## src/rtl/adc_spi_sequencer.sv

```systemverilog
// adc_spi_sequencer: scans the enabled channels of an 8-input serial ADC over SPI
// and streams conversion results with a valid/ready handshake.
// Optional: define ADC_SEQ_OVERRUN_EN to build the sticky overrun flag.
`timescale 1ns/1ps
module adc_spi_sequencer #(
  parameter int unsigned NCH     = 8,
  parameter int unsigned DW      = 12,
  parameter int unsigned CLK_DIV = 4
) (
  input  logic          clk,
  input  logic          rst_n,
  input  logic          enable,
  input  logic [NCH-1:0] ch_mask,
  input  logic          sdat,
  output logic          saddr,
  output logic          sclk,
  output logic          cs_n,
  output logic [DW-1:0] out_data,
  output logic [2:0]    out_ch,
  output logic          out_valid,
  input  logic          out_ready,
  output logic          end_of_scan,
  output logic          busy,
  output logic          overrun
);

  localparam int unsigned DIV_W = (CLK_DIV > 1) ? $clog2(CLK_DIV) : 1;

  typedef enum logic [1:0] {IDLE, SETUP, FRAME, HOLD} state_t;

  state_t           r_state;
  logic [DIV_W-1:0] r_div;
  logic [4:0]       r_edge;
  logic             r_sclk;
  logic             r_cs_n;
  logic             r_saddr;
  logic             r_dummy;
  logic [2:0]       r_ptr;
  logic [2:0]       r_addr;
  logic [2:0]       r_data_ch;
  logic [DW-1:0]    r_shift;
  logic [DW-1:0]    r_data;
  logic [2:0]       r_ch;
  logic             r_valid;
  logic             r_eos;
  logic             r_busy;

  logic             w_div_end;
  logic             w_mask_any;
  logic             w_new_result;
  logic [DW-1:0]    w_shift_next;
  logic [2:0]       w_sel;
  logic [2:0]       w_ptr_next;
  logic [2:0]       w_high;
  logic [2:0]       w_low;
  logic [2:0]       w_first;
  logic             w_low_found;
  logic             w_first_found;

  assign w_div_end    = (r_div == DIV_W'(CLK_DIV - 1));
  assign w_mask_any   = |ch_mask;
  assign w_shift_next = (r_shift << 1) | DW'(sdat);
  assign w_new_result = (r_state == FRAME) && w_div_end && !r_sclk &&
                        (r_edge == 5'd31) && !r_dummy;

  // Channel selection: next set bit at or above the pointer, else wrap to lowest set bit
  always_comb begin
    w_low         = 3'd0;
    w_first       = 3'd0;
    w_high        = 3'd0;
    w_low_found   = 1'b0;
    w_first_found = 1'b0;
    for (int i = 0; i < int'(NCH); i++) begin
      if (ch_mask[i]) begin
        if (!w_low_found) begin
          w_low       = 3'(i);
          w_low_found = 1'b1;
        end
        if (!w_first_found && (3'(i) >= r_ptr)) begin
          w_first       = 3'(i);
          w_first_found = 1'b1;
        end
        w_high = 3'(i);
      end
    end
    w_sel      = w_first_found ? w_first : w_low;
    w_ptr_next = (w_sel == 3'(NCH - 1)) ? 3'd0 : w_sel + 3'd1;
  end

  // Sequencer FSM: SPI framing, address pipeline, result capture and handshake
  always_ff @(posedge clk) begin
    if (!rst_n) begin
      r_state   <= IDLE;
      r_div     <= '0;
      r_edge    <= '0;
      r_sclk    <= 1'b1;
      r_cs_n    <= 1'b1;
      r_saddr   <= 1'b0;
      r_dummy   <= 1'b1;
      r_ptr     <= '0;
      r_addr    <= '0;
      r_data_ch <= '0;
      r_shift   <= '0;
      r_data    <= '0;
      r_ch      <= '0;
      r_valid   <= 1'b0;
      r_eos     <= 1'b0;
      r_busy    <= 1'b0;
    end else begin
      r_eos <= 1'b0;
      if (r_valid && out_ready) r_valid <= 1'b0;
      case (r_state)
        IDLE: begin
          r_cs_n  <= 1'b1;
          r_sclk  <= 1'b1;
          r_saddr <= 1'b0;
          r_div   <= '0;
          if (enable && w_mask_any) begin
            r_state <= SETUP;
            r_cs_n  <= 1'b0;
            r_dummy <= 1'b1;
            r_busy  <= 1'b1;
          end
        end
        SETUP: begin
          if (w_div_end) begin
            r_state <= FRAME;
            r_div   <= '0;
            r_edge  <= '0;
          end else begin
            r_div <= r_div + DIV_W'(1);
          end
        end
        FRAME: begin
          if (w_div_end) begin
            r_div  <= '0;
            r_sclk <= ~r_sclk;
            r_edge <= r_edge + 5'd1;
            if (r_sclk) begin
              // falling edge: drive the address for the frame after this one
              case (r_edge)
                5'd4: begin
                  r_addr  <= w_sel;
                  r_saddr <= w_sel[2];
                  r_ptr   <= w_ptr_next;
                end
                5'd6:    r_saddr <= r_addr[1];
                5'd8:    r_saddr <= r_addr[0];
                default: r_saddr <= 1'b0;
              endcase
            end else begin
              r_shift <= w_shift_next;
              if (r_edge == 5'd31) begin
                if (w_new_result) begin
                  r_valid <= 1'b1;
                  r_data  <= w_shift_next;
                  r_ch    <= r_data_ch;
                  r_eos   <= (r_data_ch == w_high);
                end
                if (enable && w_mask_any) begin
                  r_dummy   <= 1'b0;
                  r_data_ch <= r_addr;
                end else begin
                  r_state <= HOLD;
                end
              end
            end
          end else begin
            r_div <= r_div + DIV_W'(1);
          end
        end
        HOLD: begin
          if (w_div_end) begin
            r_state <= IDLE;
            r_cs_n  <= 1'b1;
            r_busy  <= 1'b0;
            r_div   <= '0;
          end else begin
            r_div <= r_div + DIV_W'(1);
          end
        end
        default: r_state <= IDLE;
      endcase
    end
  end

`ifdef ADC_SEQ_OVERRUN_EN
  logic r_overrun;

  // Sticky flag: a pending result was overwritten before being accepted
  always_ff @(posedge clk) begin
    if (!rst_n) begin
      r_overrun <= 1'b0;
    end else if ((r_state == IDLE) && !enable) begin
      r_overrun <= 1'b0;
    end else if (w_new_result && r_valid && !out_ready) begin
      r_overrun <= 1'b1;
    end
  end

  assign overrun = r_overrun;
`else
  assign overrun = 1'b0;
`endif

  assign sclk        = r_sclk;
  assign cs_n        = r_cs_n;
  assign saddr       = r_saddr;
  assign out_data    = r_data;
  assign out_ch      = r_ch;
  assign out_valid   = r_valid;
  assign end_of_scan = r_eos;
  assign busy        = r_busy;

endmodule

```

## config.mk

```make
export PLATFORM = asap7
export DESIGN_NAME = adc_spi_sequencer
export DESIGN_NICKNAME = d
export VERILOG_FILES = /design/src/rtl/adc_spi_sequencer.sv
export SDC_FILE = /design/constraint.sdc
export NUM_CORES = 1
export LEC_CHECK = 0
export ABC_CLOCK_PERIOD_IN_PS = 313
export BUFFER_PORTS_ARGS = -buffer_cell BUFx3_ASAP7_75t_R
export CAP_MARGIN = 20
export CORE_MARGIN = 3
export CORE_UTILIZATION = 40
export CORNER = TC
export DETAILED_ROUTE_END_ITERATION = 6
export SLEW_MARGIN = 20
export SYNTH_ARGS = -nofsm -noshare
export SYNTH_HDL_FRONTEND = slang
export SYNTH_SLANG_ARGS = --single-unit
```

## constraint.sdc

```tcl
# times in ps, capacitances in fF
create_clock -name clk -period 313 [get_ports clk]
set_input_delay 31.3 -clock clk [delete_from_list [all_inputs] [get_ports clk]]
set_output_delay 31.3 -clock clk [all_outputs]
set_load 2 [all_outputs]
```

==> results by group, run 1 <==
Route
  – # DRC: 0
  – Total vias in the final route: 2894
  – Routed len/inst: approximately 1.8 um
  – DRT iter0 DRCs: 66
  – Final wirelength: between 700 and 800 um
  – Vias per inst: 6.61
  – ANT nets after route: 0
  – DRT Pass-1 Iters: 4

STA
  – Final min period: 304 ps
  – Total negative slack: 0 ps
  – Setup-failing EPs final: 0
  – Worst slew pin tran: around 100 ps
  – Final Hold Fails: 0
  – Final worst setup slack: 8.67 ps
  – Max Clk Rate: 3290 MHz
  – Pins Over Slew Limit: 0
  – Rel. slew slack: 67.3%
  – WHS: 5.69 ps
  – RSZ-0062 raised after global routing: false
  – Final period util: 97.2%
  – Clk_skew: just under 6 ps

Place
  – Place WS: 14.0 ps
  – Gp weighted congestion: 0.546
  – IO Port Bufs: 33
  – Hpwl dp: 580 um

Floorplanning
  – Standard-cell rows: 35
  – Initial Util: 42.4%
  – Core area: 93.4 um2
  – Die Ht: about 16 um
  – Die Wd: about 16 um
  – IO Count: 35
  – Die ar.: 254 um2

Synthesis
  – Cells after Synth: 327
  – Most frequent cell after synthesis: INVx1
  – Yosys cell types: 31
  – Syn nets: 340
  – Primary FF master, synth: DFFHQNx1
  – Commonest cells in the synthesized netlist: 56 x INVx1, 51 x DFFHQNx1, 39 x OA211x2
  – Synth top area share: roughly 38%
  – Fraction of registers with async set/reset: 0%
  – Mean Syn Cell Area: around 0.12 um2
  – Synth top area cells: DFFHQNx1 38%, OA211x2 12%, NAND2x1 7.7%
  – Sequential cell area fraction in the yosys report: between 30% and 40%
  – Yosys top cell by area: DFFHQNx1
  – Synth Cell Area: approximately 40 um2
  – Synth warn: 1
  – Flops & latches, synth: 51

Cells and area
  – Fillers: 509
  – Share of cells above drive strength 1: 37.0%
  – Nets@finish: 380
  – Ant. Diodes: 0
  – Area of the multi-input gates: around 20 um2
  – Seq. cell area: 14.9 um2
  – Area growth syn-to-layout: 14.1%

Critical path
  – Data required time at the worst endpoint: between 300 and 400 ps
  – CP startpoint kind: flip-flop
  – WP data arrival: 369 ps
  – CP max FO: 9
  – Crit Path Class: flip-flop to flip-flop
  – Crit. End Element: flip-flop

Clock tree
  – # resized after CTS: 0
  – # Post-CTS Setup Buffers: 0
  – Clock sinks: 51
  – Clock root cell: BUFx2
  – Num CTS Buffers: 5
  – CTS clock-pin slew for the worst setup and hold paths: 48 ps
  – CTS tree: built
  – H-tree lvl count: 2
  – Cts hold-fix bufs: 3
  – Clk buf depth: 2
  – Clk Latency, worst-skew pair: 59 ps

Pwr
  – Static Leak: 45.0 nW
  – P per Cell Area: 6950 nW/um2
  – IR drop worst, VDD: roughly 2.5 mV

GRT
  – Vias in the first global route: 2547
  – Total grt overflow: 0
  – First-pass GRT wire length: 1240 um
  – Largest net degree at the start of global routing: 49
  – Total GRT Usage: under 10%

Status
  – Outcome: finished clean

Worst hold path
  – HP Class: input pin to flip-flop

Run
  – Max-Cap Viols: 0
area by class of cell:
type	instances	area share (%)
clock buffer	6	0.969
clock inverter	2	0.452
inverter	58	5.68
multi-input combinational	195	44.6
sequential	51	32.9
tap	70	4.52
tie	1	0.0969
timing repair buffer	55	10.7
report_power, final:
| group | leakage, nW | internal, W | total [W] | switching (W) |
|---|---|---|---|---|
| Clock | 0.665 | 0.0000239 | 0.0000887 | 0.0000648 |
| Sequential | 11.2 | 0.000192 | 0.000193 | 0.000000720 |
| Combinational | 33.2 | 0.0000147 | 0.0000323 | 0.0000176 |
metal layers:
metal  track usage [%]  part of all wire (%)  vias to the layer above  wire, um
M7                   0                     0                        -         0
M6                   0                     0                        0         0
M5               0.985                   3.0                        0        24
M4                1.36                   7.2                       25        57
M3                6.95                    45                      108       358
M2                8.69                    44                     1566       348
M1                   -                     -                     1195         -
final timing paths:
check	from	endpoint	slack, ps	cells past startpoint
min reg2reg	r_dummy	r_dummy	49	1
max	r_ptr[1]	r_ptr[2]	9	6
max reg2reg	r_ptr[1]	r_ptr[2]	9	6
min	out_ready	out_valid	6	4
registers in the layout, summed over array words and instances, names as in the netlist, 2 cells and up:
name       cells
r_state        2
r_ptr          3
r_div          2
r_addr         3
out_data      12
out_ch         3
r_shift       11
r_edge         5
r_data_ch      3
per-stage QoR:
stage	area, um2	utilization, %	power [W]	cells
finish	45.1	48.3	0.000314	438
global route	45.1	48.3	0.000322	438
CTS	45.1	48.3	0.000317	438
detailed placement	44.3	47.4	0.000233	427
global placement	44.3	47.4	0.000233	427
floorplan	39.6	-	0.000227	327
placed cells by master, fill, tap and decap left out, drive strengths merged:
cell type,synthesis,routed
XOR2,1,1
TIELO,1,1
OR4,10,10
OAI21,9,9
OA31,1,1
AO32,4,4
NAND2,35,35
INV,58,60
XNOR2,3,3
OR5,4,4
AND5,1,1
AOI221,1,1
DFFHQN,51,51
AND4,3,3
AND2,8,8
OA21,10,10
AOI21,5,5
AOI22,2,2
AO22,4,4
OR3,11,11
OR2,9,9
NOR2,5,5
AO21,22,22
OA211,39,39
AO221,2,2
AND3,6,6
BUF,22,61
worst max-delay path: stages (launching register included):
cell and delay, ps:
DFFHQNx1 88, AO21x1 31, AOI221x1 24, OA211x2 49, AO22x1 35, OR5x1 47
OA211x2 36
cells by family after synthesis:
family,share of synthesized area [%]
AOI/OAI and AO/OA,28.1
and+or+nand+nor,21.2
buffers and inverters,11.4
DFF,37.6
xor gates and xnor gates,1.62
other,0.111
No activity file was read; power rests on OpenSTA's default activity.
==> run 2, diff against run 1 <==
--- a/config.mk
+++ b/config.mk
@@ -5,7 +5,7 @@
 export SDC_FILE = /design/constraint.sdc
 export NUM_CORES = 1
 export LEC_CHECK = 0
-export ABC_CLOCK_PERIOD_IN_PS = 313
+export ABC_CLOCK_PERIOD_IN_PS = 390
 export BUFFER_PORTS_ARGS = -buffer_cell BUFx3_ASAP7_75t_R
 export CAP_MARGIN = 20
 export CORE_MARGIN = 3
==> constraint.sdc (replaced) <==
# times in ps, capacitances in fF
create_clock -name clk -period 390 [get_ports clk]
set_input_delay 39 -clock clk [delete_from_list [all_inputs] [get_ports clk]]
set_output_delay 39 -clock clk [all_outputs]
set_load 2 [all_outputs]
==> run 2 against run 1 <==
Flip-flop and latch count unchanged; non-clock buffer count decreased by 15; maximum frequency down 6.8%; final cell count decreased by 3.4%; clock power shrank 6.9%; critical path depth fell by 1; design area decreased by 2.6%; power is 16% lower; sequential share of layout area increased by 0.90 points; combinational power down 23%; global-route usage about the same; critical endpoint unchanged.
==> results by group, run 2 (synthesis gave the netlist of run 1 again) <==
STA
  – Total negative slack: 0 ps (unchanged)
  – Max Clk Rate: 3060 MHz (-6.8%)
  – Setup-failing EPs final: 0 (unchanged)
  – Final min period: 326 ps (+22.1 ps)
  – Clk_skew: 8.01 ps (+2.12 ps)
  – Pins Over Slew Limit: 0 (unchanged)
  – Final worst setup slack: 63.6 ps (+54.9 ps)
  – Final period util: 83.7% (-14 points)
  – Worst slew pin tran: 102 ps (-2.40 ps)
  – Rel. slew slack: 68.0% (+0.75 points)
  – Final Hold Fails: 0 (unchanged)
  – RSZ-0062 raised after global routing: false

Route
  – Final wirelength: 771 um (-2.3%)
  – Vias per inst: 6.62 (+0.25%)
  – Routed len/inst: 1.82 um (+1.2%)
  – ANT nets after route: 0 (unchanged)
  – DRT Pass-1 Iters: 4 (unchanged)
  – DRT iter0 DRCs: 81 (+23%)
  – Total vias in the final route: 2802 (-3.2%)
  – # DRC: 0 (unchanged)

Critical path
  – Crit Path Class: flip-flop to flip-flop
  – Register-to-Register Path Depth: 5 (-1)
  – Worst r2r dst: r_ptr[2]
  – FF-to-FF Start: r_div[0]
  – WP data arrival: 389 ps (+19 ps)
  – CP startpoint kind: flip-flop
  – CP Launch Point: r_div[0]
  – FF-to-FF setup slack: 64 ps (+55 ps)
  – Data required time at the worst endpoint: 452 ps (+74 ps)
  – CP max FO: 8 (-1)
  – End point of the critical path: r_ptr[2]
  – Crit. End Element: flip-flop

GRT
  – First-pass GRT wire length: 1220 um (-1.3%)
  – Total grt overflow: 0 (unchanged)
  – Vias in the first global route: 2551 (+0.16%)
  – Largest net degree at the start of global routing: 49 (unchanged)
  – Total GRT Usage: 3.67% (-0.036 points)

Pwr
  – Static Leak: 42.2 nW (-6.3%)
  – IR drop worst, VDD: 1.74 mV (-31%)
  – P per Cell Area: 5970 nW/um2 (-14%)

Cells and area
  – Max reg flops: 12 (unchanged)
  – Share of cells above drive strength 1: 34.3% (-2.7 points)
  – Area growth syn-to-layout: 11.1%
  – Most frequent cells in the layout: 56 x INVx1, 51 x DFFHQNx1, 39 x OA211x2, 38 x BUFx3, 35 x NAND2x1
  – Ant. Diodes: 0 (unchanged)
  – Nets@finish: 365 (-3.9%)
  – Commonest non-fill, non-tap cell in the layout: INVx1

Floorplanning
  – Standard-cell rows: 35 (unchanged)
  – Die Ht: 15.9 um (unchanged)
  – Core area: 93.4 um2 (unchanged)
  – Die ar.: 254 um2 (unchanged)
  – Die Wd: 15.9 um (unchanged)
  – Initial Util: 42.4% (unchanged)
  – IO Count: 35 (unchanged)

Place
  – Place WS: 69.4 ps (+55.4 ps)
  – Hpwl dp: 577 um (-0.45%)
  – Gp weighted congestion: 0.526 (-3.6%)
  – IO Port Bufs: 33 (unchanged)

Clock tree
  – Clk Latency, worst-skew pair: 61 ps (+2 ps)
  – CTS tree: built
  – Clk buf depth: 2 (unchanged)
  – CTS clock-pin slew for the worst setup and hold paths: 52 ps (+4 ps)
  – H-tree lvl count: 2 (unchanged)
  – Clock root cell: BUFx2
  – Num CTS Buffers: 5 (unchanged)
  – # resized after CTS: 0 (unchanged)
  – Clock sinks: 51 (unchanged)

Status
  – Outcome: finished clean

Worst hold path
  – Cell depth of the worst hold path: 3 (-1)
  – HP Class: input pin to flip-flop

Run
  – Max-Cap Viols: 0 (unchanged)
## run 2: changes by cell type in the layout (fill, tap and decap cells not counted)
cell	delta
BUFx3	-13
BUFx2	-2
INVx5	-2
INVx6	+2
BUFx10	+1
BUFx6f	-1
## run 2: where the power goes
part | internal, W | switching [W]
clock network | 0.0000278 | 0.0000547
registers | 0.000154 | 0.000000752
logic | 0.0000113 | 0.0000135
total | 0.000193 | 0.0000690
## run 2: worst min path at each step
stage	start	to	slack (ps)
2_1_floorplan	r_dummy	r_dummy	50
3_3_place_gp	r_dummy	r_dummy	52
3_5_place_dp	r_dummy	r_dummy	52
4_1_cts	enable	cs_n	4
5_1_grt	enable	cs_n	3
6_report	enable	cs_n	5
## run 2: metal layers
layer | vias to the layer above | routed length (um) | GRT usage [%]
M5 | 0 | 24 | 1.06
M7 | - | 0 | 0
M2 | 1491 | 339 | 8.68
M4 | 24 | 62 | 1.49
M1 | 1165 | - | -
M3 | 122 | 345 | 6.64
M6 | 0 | 0 | 0
## run 2: what timing repair did
action / in CTS / in global routing
hold buffers: 2 / 0
setup buffers: 0 / 0
endpoints found under the setup margin: 0 / 0
hold endpoints to repair: 2 / 0
## run 2: per-stage QoR
stage / instance area (um2) / instances / total power (W) / hold WS, ps / utilization, %
after floorplan: 39.6 / 327 / 0.000182 / 50.1 / -
after global placement: 43.0 / 413 / 0.000187 / 51.6 / 46.0
after detailed placement: 43.0 / 413 / 0.000187 / 51.8 / 46.0
after CTS: 43.9 / 423 / 0.000264 / 4.01 / 47.1
after global routing: 43.9 / 423 / 0.000270 / 2.88 / 47.1
final: 43.9 / 423 / 0.000262 / 4.56 / 47.1
## run 2: area by class of cell
type / instances / area [um2]
Clock buffer: 6 / 0.569
Clock inverter: 2 / 0.233
Fill cell: 527 / 49.4
Inverter: 58 / 2.57
Multi-Input combinational cell: 195 / 20.1
Sequential cell: 51 / 14.9
Tap cell: 70 / 2.04
Tie cell: 1 / 0.0437
Timing Repair Buffer: 40 / 3.47
## run 2: worst max-delay path: stages (launching register included)
cell	delay [ps]
DFFHQNx1	79
OR3x1	40
OR5x1	58
OR4x1	66
OR5x1	48
OA211x2	36
==> run 3, diff against run 2 <==
--- a/config.mk
+++ b/config.mk
@@ -5,7 +5,7 @@
 export SDC_FILE = /design/constraint.sdc
 export NUM_CORES = 1
 export LEC_CHECK = 0
-export ABC_CLOCK_PERIOD_IN_PS = 390
+export ABC_CLOCK_PERIOD_IN_PS = 330
 export BUFFER_PORTS_ARGS = -buffer_cell BUFx3_ASAP7_75t_R
 export CAP_MARGIN = 20
 export CORE_MARGIN = 3
==> constraint.sdc (replaced) <==
# times in ps, capacitances in fF
create_clock -name clk -period 330 [get_ports clk]
set_input_delay 33 -clock clk [delete_from_list [all_inputs] [get_ports clk]]
set_output_delay 33 -clock clk [all_outputs]
set_load 2 [all_outputs]
==> run 3 against run 2 <==
Power is 29% higher; count of clock-buffer cells in the layout rose by 1; sequential share of layout area shrank 0.91 points.
==> results by group, run 3 (synthesis gave the netlist of run 1 again) <==
Status
  – Outcome: finished clean

Place
  – Placed cells: 419 (+1.5%)
  – IO Port Bufs: 33 (unchanged)
  – Hpwl dp: 576 um (-0.19%)
  – Gp weighted congestion: 0.520 (-1.1%)

STA
  – RSZ-0062 raised after global routing: false
  – Clk_skew: 6.16 ps (-1.84 ps)
  – WHS: 6.53 ps (+1.96 ps)
  – Final period util: 96.1% (+12 points)
  – Pins Over Slew Limit: 0 (unchanged)
  – Total negative slack: 0 ps (unchanged)
  – Setup-failing EPs final: 0 (unchanged)
  – Final Hold Fails: 0 (unchanged)
  – Rel. slew slack: 68.9% (+0.94 points)
  – Final min period: 317 ps (-9.16 ps)
  – Worst slew pin tran: 99.4 ps (-3.01 ps)
  – Max Clk Rate: 3150 MHz (+2.9%)

Critical path
  – WP data arrival: 384 ps (-5 ps)
  – Register-to-Register Path Depth: 6 (+1)
  – CP max-delay cell: DFFHQNx1
  – CP startpoint kind: flip-flop
  – Most used cell, CP: OA211x2
  – FF-to-FF setup slack: 13 ps (-51 ps)
  – Worst path cell trace: OA211x2, AOI221x1, OA211x2, AO22x1, OR5x1, OA211x2
  – Worst r2r dst: r_ptr[2]
  – CP max FO: 11 (+3)
  – Crit Path Class: flip-flop to flip-flop
  – CP peak stage delay: 93 ps (+14 ps)
  – FF-to-FF Start: r_ptr[1]
  – Data required time at the worst endpoint: 397 ps (-56 ps)
  – Crit. End Element: flip-flop

Route
  – Routed len/inst: 1.76 um (-3.3%)
  – Total vias in the final route: 2812 (+0.36%)
  – Final wirelength: 758 um (-1.7%)
  – # DRC: 0 (unchanged)
  – Vias per inst: 6.54 (-1.3%)
  – DRT iter0 DRCs: 64 (-21%)
  – ANT nets after route: 0 (unchanged)
  – DRT Pass-1 Iters: 2 (-2)

Cells and area
  – Most frequent cells in the layout: 56 x INVx1, 51 x DFFHQNx1, 43 x BUFx3, 39 x OA211x2, 35 x NAND2x1
  – Commonest non-fill, non-tap cell in the layout: INVx1
  – Nets@finish: 372 (+1.9%)
  – Share of cells above drive strength 1: 35.6% (+1.3 points)
  – Area growth syn-to-layout: 14.2%
  – Ant. Diodes: 0 (unchanged)
  – Post-layout util: 48.4% (+1.3 points)
  – Filler-free cell count of the finished design: 430 (+1.7%)
  – Fillers: 513 (-2.7%)
  – Max reg flops: 12 (unchanged)

Clock tree
  – Clk buf depth: 2 (unchanged)
  – Clock root cell: BUFx2
  – Clk Latency, worst-skew pair: 60 ps (about the same)
  – Cts hold-fix bufs: 3 (+1)
  – CTS tree: built
  – CTS clock-pin slew for the worst setup and hold paths: 50 ps (-2 ps)
  – # Post-CTS Setup Buffers: 0 (unchanged)
  – Num CTS Buffers: 5 (unchanged)
  – # resized after CTS: 0 (unchanged)
  – Clock sinks: 51 (unchanged)
  – H-tree lvl count: 2 (unchanged)

GRT
  – First-pass GRT wire length: 1240 um (+1.2%)
  – M2 Use GR: 8.71% (+0.026 points)
  – Most used routing layer: M2
  – Grt M3 use: 6.68% (+0.036 points)
  – Largest net degree at the start of global routing: 49 (unchanged)
  – Vias in the first global route: 2548 (-0.12%)
  – Routing usage on M4: 1.45% (-0.031 points)
  – Total grt overflow: 0 (unchanged)
  – Total GRT Usage: 3.65% (-0.019 points)

Floorplanning
  – Standard-cell rows: 35 (unchanged)
  – Die ar.: 254 um2 (unchanged)
  – Die Wd: 15.9 um (unchanged)
  – IO Count: 35 (unchanged)
  – Core area: 93.4 um2 (unchanged)
  – Die Ht: 15.9 um (unchanged)
  – Initial Util: 42.4% (unchanged)

Worst hold path
  – Cell depth of the worst hold path: 4 (+1)
  – Worst hold endpoint: out_valid
  – HP Class: input pin to flip-flop
  – Worst hold start: out_ready

Run
  – Max-Cap Viols: 0 (unchanged)

Pwr
  – Static Leak: 44.3 nW (+5.0%)
  – IR drop worst, VDD: 1.98 mV (+14%)
  – P per Cell Area: 7490 nW/um2 (+25%)
-- run 3: cell count changes in the layout (fill, tap and decap cells not counted), sizes merged --
cell and delta:
CKINVDC +1, BUF +8, INV -2
-- run 3: per-stage QoR --
stage	total power, W	instance area, um2	setup slack, ps
finish	0.000338	45.2	12.8
detailed placement	0.000221	43.6	15.1
global placement	0.000221	43.6	18.6
CTS	0.000341	45.2	14.4
global route	0.000347	45.2	1.52
floorplan	0.000215	39.6	27.3
-- run 3: per-layer routing --
metal / up-vias / wire length, um / part of all wire, %
M4: 22 / 52 / 6.9
M1: 1179 / - / -
M7: - / 0 / 0
M2: 1508 / 343 / 45
M5: 0 / 22 / 2.9
M6: 0 / 0 / 0
M3: 103 / 339 / 45
-- run 3: area by class of cell --
cell class                 count  area, um2  area share [%]
tie                            1     0.0437          0.0969
multi-input combinational    195       20.1            44.6
clock inverter                 1      0.350           0.775
clock buffer                   7       1.01            2.23
sequential                    51       14.9            32.9
timing repair buffer          47       4.13            9.14
tap                           70       2.04            4.52
inverter                      58       2.57            5.68
-- run 3: power by group --
part           internal (W)  switching (W)  leakage [nW]
clock             0.0000612      0.0000643          1.54
sequential         0.000182    0.000000891          11.2
combinational     0.0000135      0.0000161          31.6
total              0.000257      0.0000813          44.3
-- run 3: worst max-delay path, delay by kind of cell (launching register included) --
kind	cells	cell delay [ps]
AO/OA/AOI/OAI	5	182
AND/OR/NAND/NOR	1	48
flip-flops	1	93
-- run 3: worst max-delay path by stage --
stage                         from  endpoint  cells after the start
after floorplan           r_div[0]  r_ptr[2]                      6
final                     r_ptr[1]  r_ptr[2]                      6
after detailed placement  r_ptr[1]  r_ptr[2]                      6
after CTS                 r_ptr[1]  r_ptr[2]                      6
after global routing      r_ptr[1]  r_ptr[2]                      6
after global placement    r_ptr[1]  r_ptr[2]                      6
